File: src/rtl/air_spi_responder.sv
// SPI mode-0 responder giving an external host read/write access to an
// 8-bit register bank. All SPI pins are oversampled in the clock_sig domain.
// Frame layout: command byte, ADDR_BYTES address bytes (MSB byte first),
// then any number of data bytes. 0x02 writes, 0x03 reads, anything else is
// ignored until chip select is released.
module air_spi_responder #(
    parameter int ADDR_BYTES = 1
) (
    input  logic                    clock_sig,
    input  logic                    reset_sig,
    input  logic                    spi_ss_n,
    input  logic                    spi_sclk,
    input  logic                    spi_mosi,
    output logic                    spi_miso,
    output logic                    spi_miso_oe,
    output logic [8*ADDR_BYTES-1:0] reg_address,
    output logic                    reg_write,
    output logic [7:0]              reg_writedata,
    output logic                    reg_read,
    input  logic [7:0]              reg_readdata,
    output logic                    busy
);

    localparam int AW = 8 * ADDR_BYTES;

    typedef enum logic [2:0] {
        ST_IDLE,
        ST_CMD,
        ST_ADDR,
        ST_WDATA,
        ST_RDATA,
        ST_IGNORE,
        ST_WAIT_DESEL
    } state_t;

    state_t state;

    logic ss_meta, ss_sync, ss_prev;
    logic sclk_meta, sclk_sync, sclk_prev;
    logic mosi_meta, mosi_sync;

    logic [2:0]    bit_cnt;
    logic [6:0]    rx_shift;
    logic [7:0]    tx_shift;
    logic [1:0]    addr_cnt;
    logic          is_read;
    logic          load_pending;

    logic          rise;
    logic          fall;
    logic          byte_done;
    logic [7:0]    rx_next;
    logic [AW-1:0] addr_next;

    // Synchronisers are left free-running through reset so that chip select
    // seen at reset release reflects the real pin and a frame already in
    // flight is not mistaken for a fresh select.
    always_ff @(posedge clock_sig) begin
        ss_meta   <= spi_ss_n;
        ss_sync   <= ss_meta;
        sclk_meta <= spi_sclk;
        sclk_sync <= sclk_meta;
        sclk_prev <= sclk_sync;
        mosi_meta <= spi_mosi;
        mosi_sync <= mosi_meta;
    end

    assign rise      = sclk_sync & ~sclk_prev;
    assign fall      = ~sclk_sync & sclk_prev;
    assign rx_next   = {rx_shift, mosi_sync};
    assign byte_done = rise && (bit_cnt == 3'd7);

    // The incoming address byte is appended below the bytes already received.
    generate
        if (ADDR_BYTES == 1) begin : g_addr1
            assign addr_next = rx_next;
        end else begin : g_addrn
            assign addr_next = {reg_address[AW-9:0], rx_next};
        end
    endgenerate

    assign busy = (state == ST_CMD)   || (state == ST_ADDR)  ||
                  (state == ST_WDATA) || (state == ST_RDATA) ||
                  (state == ST_IGNORE);

    // Frame state machine, shifters and all registered bus/pad outputs.
    always_ff @(posedge clock_sig) begin
        if (reset_sig) begin
            state         <= ST_IDLE;
            ss_prev       <= 1'b0;
            bit_cnt       <= 3'd0;
            rx_shift      <= 7'd0;
            tx_shift      <= 8'hFF;
            addr_cnt      <= 2'd0;
            is_read       <= 1'b0;
            load_pending  <= 1'b0;
            spi_miso      <= 1'b1;
            spi_miso_oe   <= 1'b0;
            reg_read      <= 1'b0;
            reg_write     <= 1'b0;
            reg_address   <= '0;
            reg_writedata <= 8'd0;
        end else begin
            ss_prev      <= ss_sync;
            spi_miso_oe  <= ~ss_sync;
            reg_write    <= 1'b0;
            reg_read     <= 1'b0;
            load_pending <= reg_read;

            if (reg_read || reg_write) begin
                reg_address <= reg_address + AW'(1);
            end

            if (load_pending) begin
                tx_shift <= reg_readdata;
            end

            if (ss_sync) begin
                state    <= ST_IDLE;
                bit_cnt  <= 3'd0;
                spi_miso <= 1'b1;
            end else begin
                if (rise) begin
                    rx_shift <= rx_next[6:0];
                    bit_cnt  <= bit_cnt + 3'd1;
                end

                case (state)
                    ST_IDLE: begin
                        spi_miso <= 1'b1;
                        bit_cnt  <= 3'd0;
                        if (ss_prev) begin
                            state <= ST_CMD;
                        end else begin
                            state <= ST_WAIT_DESEL;
                        end
                    end

                    ST_CMD: begin
                        spi_miso <= 1'b1;
                        if (byte_done) begin
                            addr_cnt <= 2'd0;
                            is_read  <= (rx_next == 8'h03);
                            if ((rx_next == 8'h02) || (rx_next == 8'h03)) begin
                                state <= ST_ADDR;
                            end else begin
                                state <= ST_IGNORE;
                            end
                        end
                    end

                    ST_ADDR: begin
                        spi_miso <= 1'b1;
                        if (byte_done) begin
                            reg_address <= addr_next;
                            addr_cnt    <= addr_cnt + 2'd1;
                            if (addr_cnt == 2'(ADDR_BYTES - 1)) begin
                                if (is_read) begin
                                    state    <= ST_RDATA;
                                    reg_read <= 1'b1;
                                end else begin
                                    state <= ST_WDATA;
                                end
                            end
                        end
                    end

                    ST_WDATA: begin
                        spi_miso <= 1'b1;
                        if (byte_done) begin
                            reg_write     <= 1'b1;
                            reg_writedata <= rx_next;
                        end
                    end

                    ST_RDATA: begin
                        if (byte_done) begin
                            reg_read <= 1'b1;
                        end
                        if (fall) begin
                            spi_miso <= tx_shift[7];
                            tx_shift <= {tx_shift[6:0], 1'b1};
                        end
                    end

                    default: begin
                        spi_miso <= 1'b1;
                    end
                endcase
            end
        end
    end

endmodule

File: config.mk
export PLATFORM = ihp-sg13g2
export DESIGN_NAME = air_spi_responder
export DESIGN_NICKNAME = d
export VERILOG_FILES = /design/src/rtl/air_spi_responder.sv
export SDC_FILE = /design/constraint.sdc
export NUM_CORES = 1
export LEC_CHECK = 0
export BUFFER_PORTS_ARGS = -buffer_cell sg13g2_buf_2
export CORE_UTILIZATION = 33
export CTS_BUF_LIST = sg13g2_buf_8
export CTS_CLUSTER_DIAMETER = 30
export DETAILED_ROUTE_END_ITERATION = 8
export PLACE_DENSITY = 0.5
export SYNTH_ARGS = -nofsm -noshare
export SYNTH_HDL_FRONTEND = slang
export SYNTH_SLANG_ARGS = --single-unit
File: constraint.sdc
create_clock -name clock_sig -period 1 [get_ports clock_sig]
set_input_delay 0.2 -clock clock_sig [delete_from_list [all_inputs] [get_ports clock_sig]]
set_output_delay 0.2 -clock clock_sig [all_outputs]
set_load 0.1 [all_outputs]
# After elaboration in Yosys (flattened, before gate mapping)
# Index checks and enable logic that the tools add are counted.
dict set report op_classes {
  addsub 3
  mul 0
  n_div 0
  n_lt_le_gt_ge 0
  eq_ne 11
  shift 0
  muxes 23
  bitwise 7
  n_reduce_logical 20
}
# operator n
set op_table {}
lappend op_table {{$mux W8} 8}
lappend op_table {{$mux W3} 6}
lappend op_table {{$eq A8 B2 Y1 const B} 2}
lappend op_table {{$eq A3 B3 Y1 const B} 3}
lappend op_table {{$pmux W3 S3} 1}
lappend op_table {{$reduce_or A3 Y1} 3}
lappend op_table {{$add A8 B1 Y8 const B} 1}
lappend op_table {{$reduce_and A4 Y1} 2}
lappend op_table {{$eq A3 B2 Y1 const B} 2}
lappend op_table {{$logic_or A1 B1 Y1} 6}
lappend op_table {{$reduce_and A3 Y1} 2}
lappend op_table {{$not A1 Y1} 5}
lappend op_table {{$mux W1} 4}
lappend op_table {{$mux W2} 2}
lappend op_table {{$ne A2 B2 Y1 const B} 2}
lappend op_table {{$pmux W2 S2} 1}
lappend op_table {{$add A3 B1 Y3 const B} 1}
lappend op_table {{$eq A3 B1 Y1 const B} 1}
lappend op_table {{$logic_not A3 Y1} 1}
lappend op_table {{$reduce_bool A3 Y1} 1}
lappend op_table {{$add A2 B1 Y2 const B} 1}
lappend op_table {{$and A1 B1 Y1} 2}
lappend op_table {{$logic_not A2 Y1} 1}
lappend op_table {{$ne A2 B1 Y1 const B} 1}
lappend op_table {{other kinds (5)} 5}
dict set report word_totals {
  ff_bits 53
  latchBits 0
  mem_bits_rw 0
  romBits 0
  input_bits 13
  mem_count 0
}

# Logic depth before layout (Yosys ltp)
# Gate-level depths: netlist (run 1).
dict set report depth {
  depth_word 6
  depth_mapped 7
  ltp_nobuf 5
}

# Worst setup path after synthesis (run 1)
# No wires, ideal clock.
dict set report synth_timing {
  path_type {reg-to-reg}
  from {register reg_read}
  to {register reg_address[7]}
  t_arrival_ns 1.262
  required_ns 0.876
  slack_ns -0.386
  stages_incl_launch_ff 6
  n_path_buf 0
  period_less_slack_ns 1.386
  path_cell_list {dfrbpq_1 o21ai_1 nor4_1 nand2_1 xor2_1 a21oi_1}
}
dict set report synth_via {
  elab_chain_cells 5
}
# item line
set synth_lines {}
lappend synth_lines {{start: declaration} 19} ;# output logic reg_read,
lappend synth_lines {{start signal: assignment} 99} ;# reg_read <= 1'b0;
lappend synth_lines {{start signal: assignment} 107} ;# reg_read <= 1'b0;
lappend synth_lines {{start signal: assignment} 160} ;# reg_read <= 1'b1;
lappend synth_lines {{$logic_or A1 B1 Y1 (*)} 110} ;# if (reg_read || reg_write) begin
lappend synth_lines {{$mux W8 (*)} 110}
lappend synth_lines {{$mux W8} 154} ;# if (byte_done) begin
lappend synth_lines {{$mux W8} 128} ;# case (state)
lappend synth_lines {{$mux W8 (*)} 118} ;# if (ss_sync) begin
lappend synth_lines {{end signal: assignment} 111} ;# reg_address <= reg_address + AW'(1);
lappend synth_lines {{end signal: assignment} 155} ;# reg_address <= addr_next;
lappend synth_lines {{end: declaration} 16} ;# output logic [8*ADDR_BYTES-1:0] reg_address,
# Mark *: on every way between the ends. The rest lies on a longest branch, timed or not.
# A chain may end at the register's enable or synchronous reset.

# Final worst setup path (run 1)
dict set report layout_timing {
  from {register state[2]}
  to {output busy}
}
dict set report layout_via {
  elab_chain_cells 5
  word_cells_on_any_way 9
  cone_classes {eq/ne: 5; reduce/logical: 4}
}
# item line
set layout_lines {}
lappend layout_lines {{start: declaration} 36} ;# state_t state;
lappend layout_lines {{start signal: assignment} 89} ;# state <= ST_IDLE;
lappend layout_lines {{start signal: assignment} 119} ;# state <= ST_IDLE;
lappend layout_lines {{start signal: assignment} 133} ;# state <= ST_CMD;
lappend layout_lines {{$eq A3 B1 Y1 / $eq A3 B2 Y1 (equally long branches)} 82} ;# assign busy = (state == ST_CMD) || (state == ST_ADDR) ||
lappend layout_lines {{$logic_or A1 B1 Y1 (2 in a row)} 82}
lappend layout_lines {{$logic_or A1 B1 Y1} 83} ;# (state == ST_WDATA) || (state == ST_RDATA) ||
lappend layout_lines {{$logic_or A1 B1 Y1 (*)} 83}
lappend layout_lines {{end: declaration} 21} ;# output logic busy
# Marks and branches as above.

==> run summary, run 1 <==
Post-layout util - 46.3%
Hold-fix buffers, CTS - 0
RSZ-0062 raised after global routing - true
Tapcells - 0
Number of global-route vias before repair - 2304
Antenna violations before repair - 0
Slew HR - 89.6%
Leakage dissipation - 470 nW
DP Cell Count - 397
CP Capture Type - output pin
Post-synth top area cell - dfrbpq_1
WP data arrival - 860 ps
Max-fanout violation count - 0
Diodes inserted - 0
FMAX - 948 MHz
Setup Skew - 8.16 ps
GRT Overall Usage - 4.86%
Longest Clk Path Bufs - 2
Setup WS pre-CTS - -80.0 ps
Clock transition at path regs - 40 ps
Boundary Pins - 34
Worst path required time - 800 ps
Root Driver - buf_8
Count leader, synth - dfrbpq_1
Die area - 0.0234 sq mm
Worst setup SP type - flop
Die X - 153 um
Fin crit period - 1060 ps
P per Cell Area - 712 mW/mm^2
Synth-to-Final Area Change - 34.3%
Failing checks - negative setup slack
Die height - 153 um
Vias per Instance - 5.11
Flops & latches, synth - 53
Synth area leaders - dfrbpq_1, a21oi_1, nand2_1, o21ai_1, nor2_1
Initial Util - 34.5%
CTS sink cnt - 53
Worst skew pair latency - 180 ps
Final setup margin - -55.3 ps
Post-DP HPWL - 5990 um
Yosys warnings - 1
Syn avg cell area - 16.9 sq um
Total grt overflow - 0
Post-synth top cells - dfrbpq_1, nand2_1, a21oi_1
GP Congestion - 0.465
Inserted Clock Buffers - 9
VDD IR max - 0.00651 V
Cell area after synthesis - 0.00460 sq mm
Post-DRT Antenna Nets - 0
Worst-margin pin slew - 262 ps
Pin count of the biggest net entering global routing - 9
Final Power - 4.39 mW
CTS tree - done
Port bufs - 33
First-pass GRT wire length - 13100 um
Post-synthesis sequential area ratio - 56.5%
Status - finished, violations left
Vias - 2136
First-pass DRT Iterations - 4
Residual DRC - 0
Tcrit/Tclk final - 106%
Worst hold-check path type - in2reg
Iteration-0 DRC Markers - 137
Wire per inst - 19.0 um
Share of cells above drive strength 1 - 27.3%
Main synth FF type - dfrbpq_1
Cells after synthesis - 272
Max-cap check violation count - 0
Slew Limit Fails - 0
Total wire length - 7930 um
Hold WS - 107 ps
Crit path kind - reg2out
Synth unique cells - 31
Layout Nets - 426
Final setup violation count - 17
Core Area - 0.0133 sq mm
H-tree levels - 3
Critical Path Fanout Max - 7
# rows - 30
Final hold vios - 0
Finished Layout Cells - 418
Synth top area share - 56.5%
## logic make-up after synthesis
group,Yosys count,share of synthesized area [%]
buffers and inverters,22,4.46
xor gates and xnor gates,9,2.84
and+or+nand+nor,123,22.6
other,1,0.158
DFF,53,56.5
muxes,2,0.789
AOI/OAI and AO/OA,62,12.7
## per-layer routing
metal	global-route usage, %	wire (um)
Metal5	0	0
Metal4	0	115
Metal2	11.4	4140
Metal3	8.33	3680
## what timing repair did
action	4_1_cts	5_1_grt
setup buffers	4	3
pin swaps	7	13
hold endpoints to repair	0	0
gates resized for setup	20	26
setup endpoints to repair	24	41
gates cloned	0	0
## report_power, final
group	internal (mW)	total, mW	switching (mW)
Sequential	2.85	2.86	0.0142
Clock	0.684	1.23	0.542
Combinational	0.125	0.305	0.180
Total	3.66	4.39	0.737
## critical path: stages (launching register included)
cell and delay, ps:
dfrbpq_1 210, buf_1 130, buf_4 130, a21oi_2 90, buf_16 110
## registers in the layout, summed over array words and instances (netlist names), 2 cells and up
register	count
tx_shift	8
state	3
reg_writedata	8
addr_cnt	2
reg_address	8
rx_shift	7
bit_cnt	3
## final timing paths
kind                            slack, ps  cells after the start      start               end
worst max register to register        -50                      6  sclk_prev  reg_writedata[4]
worst max-delay path                  -60                      4   state[2]              busy
worst min register to register        190                      0  sclk_meta         sclk_sync
worst min-delay path                  110                      1   spi_ss_n           ss_meta
## area by class of cell
type                    instances  area [sq um]
clock buffers                   9           212
fillers                       846          7160
multi-input cells             196          1940
inverters                      10          54.4
tie cells                      53           385
repair buffers                 90           922
flip-flops and latches         53          2620
clock inverters                 7          38.1
## stage by stage
| step | TNS [ps] | area [sq um] |
|---|---|---|
| global route | -2340 | 6170 |
| detailed placement | -881 | 5670 |
| floorplan | -636 | 5030 |
| finish | -591 | 6170 |
| CTS | -811 | 6030 |
| global placement | -194 | 5670 |
## placed cells by master (no fill, tap or decap)
master    synthesis  routed
tiehi             1      53
buf_2             1      43
dfrbpq_1         53      41
buf_1             8      35
o21ai_1          27      27
nand2_1          37      25
a21oi_1          30      23
nor2_1           25      18
inv_1            10      17
nand2b_1         18      17
buf_8             1      17
nand2_2           0      12
dfrbpq_2          0      12
a21oi_2           1       8
and2_1            9       8
nor2_2            0       7
nor2b_1           9       6
xnor2_1           6       6
nor3_1            6       5
or2_1             5       5
nor4_2            1       3
nor2b_2           0       3
nand4_1           3       3
xor2_1            3       3
nand3_1           3       3
buf_4             1       3
a221oi_1          2       2
a22oi_1           2       2
mux2_1            2       2
nand3b_1          1       1
and3_2            0       1
or2_2             1       1
and2_2            0       1
nor3_2            0       1
nand2b_2          0       1
nor4_1            3       1
or3_1             1       1
buf_16            1       1
Power figures use the tool's default switching activity.
==> run 2, diff against run 1 <==
- CORE_ASPECT_RATIO: default -> 0.5
- SKIP_LAST_GASP: default -> 1
==> run summary, run 2 (synthesized netlist as in run 1, its figures left out) <==
VDD IR max - 0.00789 V (was 0.00651 V)
Port bufs - 33 (unchanged)
Slew HR - 91.2% (was 89.6%)
Sw power - 756 uW (was 737 uW)
Fillers - 817 (was 846)
Leakage dissipation - 465 nW (was 470 nW)
Worst skew pair latency - 180 ps (about the same)
Comb pwr share - 7.6% (was 6.9%)
Share of cells above drive strength 1 - 25.9% (was 27.3%)
Seq. cell area - 0.00262 sq mm (about the same)
Tcrit/Tclk final - 107% (was 106%)
First-pass GRT wire length - 13900 um (was 13100 um)
Iteration-0 DRC Markers - 88 (was 137)
Placed inst area - 0.00568 sq mm (was 0.00567 sq mm)
Core Area - 0.0132 sq mm (was 0.0133 sq mm)
Worst setup SP type - flop (unchanged)
CTS tree - done (unchanged)
Max-cap check violation count - 0 (unchanged)
Crit path kind - reg2reg (was reg2out)
RSZ-0062 raised after global routing - true (unchanged)
Synth-to-Final Area Change - 35.3% (was 34.3%)
Number of global-route vias before repair - 2321 (was 2304)
Hold WS - 104 ps (was 107 ps)
Longest Clk Path Bufs - 2 (unchanged)
GRT Overall Usage - 5.15% (was 4.86%)
Slowest-stage cell, CP - and3_2 (was dfrbpq_1)
Reg power frac - 64.6% (was 65.1%)
Net Sw Frac - 17.1% (was 16.8%)
Status - finished, violations left (unchanged)
Root Driver - buf_8 (unchanged)
Final setup violation count - 16 (was 17)
Die X - 202 um (was 153 um)
Wire per inst - 20.4 um (was 19.0 um)
Tapcells - 0 (unchanged)
Metal3 wire length - 4130 um (was 3680 um)
GP Congestion - 0.475 (was 0.465)
Worst path required time - 1060 ps (was 800 ps)
Setup Skew - 3.91 ps (was 8.16 ps)
Final Power - 4.43 mW (was 4.39 mW)
CP Capture Type - flop (was output pin)
Critical Path Fanout Max - 8 (was 7)
Layout Nets - 432 (was 426)
Routed Metal2 length - 4440 um (was 4140 um)
Commonest non-fill, non-tap cell in the layout - tiehi (unchanged)
First-pass DRT Iterations - 4 (unchanged)
CTS sink cnt - 53 (unchanged)
Die area - 0.0239 sq mm (was 0.0234 sq mm)
Setup WS pre-CTS - -88.7 ps (was -80.0 ps)
Diodes inserted - 0 (unchanged)
Max-fanout violation count - 0 (unchanged)
Final setup margin - -68.2 ps (was -55.3 ps)
P_int - 3.68 mW (was 3.66 mW)
CP Cell Sequence - nand3b_1, nor4_2, and3_2, buf_8, nand2b_1, a21oi_1 (was buf_1, buf_4, a21oi_2, buf_16)
Worst hold-check path type - in2reg (unchanged)
Antenna violations before repair - 0 (unchanged)
Post-DP HPWL - 6600 um (was 5990 um)
Metal4 Wirelength - 91 um (was 115 um)
Clock transition at path regs - 30 ps (was 40 ps)
Hold-fix buffers, CTS - 0 (unchanged)
Largest regs - reg_address: 8 flops, reg_writedata: 8 flops, tx_shift: 8 flops (unchanged)
Vias - 2132 (was 2136)
Die height - 118 um (was 153 um)
Initial Util - 34.8% (was 34.5%)
Post-DRT Antenna Nets - 0 (unchanged)
FMAX - 936 MHz (was 948 MHz)
P per Cell Area - 713 mW/mm^2 (was 712 mW/mm^2)
Max incr delay on CP - 240 ps (was 210 ps)
Commonest non-fill, non-tap cells in the layout - tiehi, buf_2, dfrbpq_1, buf_1, o21ai_1 (was tiehi, buf_2, dfrbpq_1)
Vias per Instance - 5.03 (was 5.11)
Worst-margin pin slew - 221 ps (was 262 ps)
Total wire length - 8660 um (was 7930 um)
Slew Limit Fails - 0 (unchanged)
Boundary Pins - 34 (unchanged)
Final hold vios - 0 (unchanged)
Total grt overflow - 0 (unchanged)
Multi-input logic area - 0.00191 sq mm (was 0.00194 sq mm)
Finished Cell Area - 0.00622 sq mm (was 0.00617 sq mm)
Inserted Clock Buffers - 9 (unchanged)
H-tree levels - 3 (unchanged)
Clock share of power - 27.9% (about the same)
Fin crit period - 1070 ps (was 1060 ps)
WP data arrival - 1120 ps (was 860 ps)
Failing checks - negative setup slack (unchanged)
Residual DRC - 0 (unchanged)
Pin count of the biggest net entering global routing - 9 (unchanged)
Delay-heaviest family, CP - simple AND/OR/NAND/NOR gates (was buffers and inverters)
Buf/Inv on CP - 1 (was 3)
# rows - 21 (was 30)
-- run 2: worst reg2reg max path, stage by stage (launching register included) --
cell and delay (ps):
dfrbpq_2 190, nand3b_1 130, nor4_2 130, and3_2 240
buf_8 120, nand2b_1 70, a21oi_1 60
-- run 2: area by class of cell --
class,instances,area share [%]
Multi-Input combinational cell,196,30.7
Clock buffer,9,3.41
Inverter,10,0.933
Clock inverter,7,0.612
Sequential cell,53,42.1
Timing Repair Buffer,96,16.1
Tie cell,53,6.18
-- run 2: power by group through the flow --
stage	Sequential, mW	Clock, mW	Combinational, mW
after detailed placement	2.88	0	0.288
after floorplan	2.89	0	0.162
after global placement	2.88	0	0.287
final	2.86	1.24	0.335
after CTS	2.86	1.28	0.296
after global routing	2.86	1.36	0.367
-- run 2: path summary, 6_finish.rpt --
check / to / cells past startpoint / from / slack [ps]
max: reg_writedata[5] / 6 / sclk_prev / -70
min: ss_meta / 1 / spi_ss_n / 100
max reg2reg: reg_writedata[5] / 6 / sclk_prev / -70
min reg2reg: mosi_sync / 0 / mosi_meta / 190
-- run 2: per-layer routing --
layer   vias up  global-route usage, %  share of wire, %
Metal2      906                   11.8                51
Metal5        -                      0                 0
Metal4        0                      0               1.1
Metal1     1199                      -                 -
Metal3       27                   9.09                48
-- run 2: timing repair --
action | CTS | global route
setup endpoints to repair | 31 | 40
gates resized for setup | 17 | 27
setup buffers | 4 | 3
pin swaps | 8 | 7
-- run 2: through the flow --
| stage | std cells | TNS (ps) | utilization, % |
|---|---|---|---|
| final | 424 | -683 | 47.1 |
| after global routing | 424 | -4090 | 47.1 |
| after CTS | 421 | -1080 | 45.7 |
| after detailed placement | 401 | -1420 | 43.0 |
| after global placement | 401 | -687 | 43.0 |
| after floorplan | 324 | -636 | - |
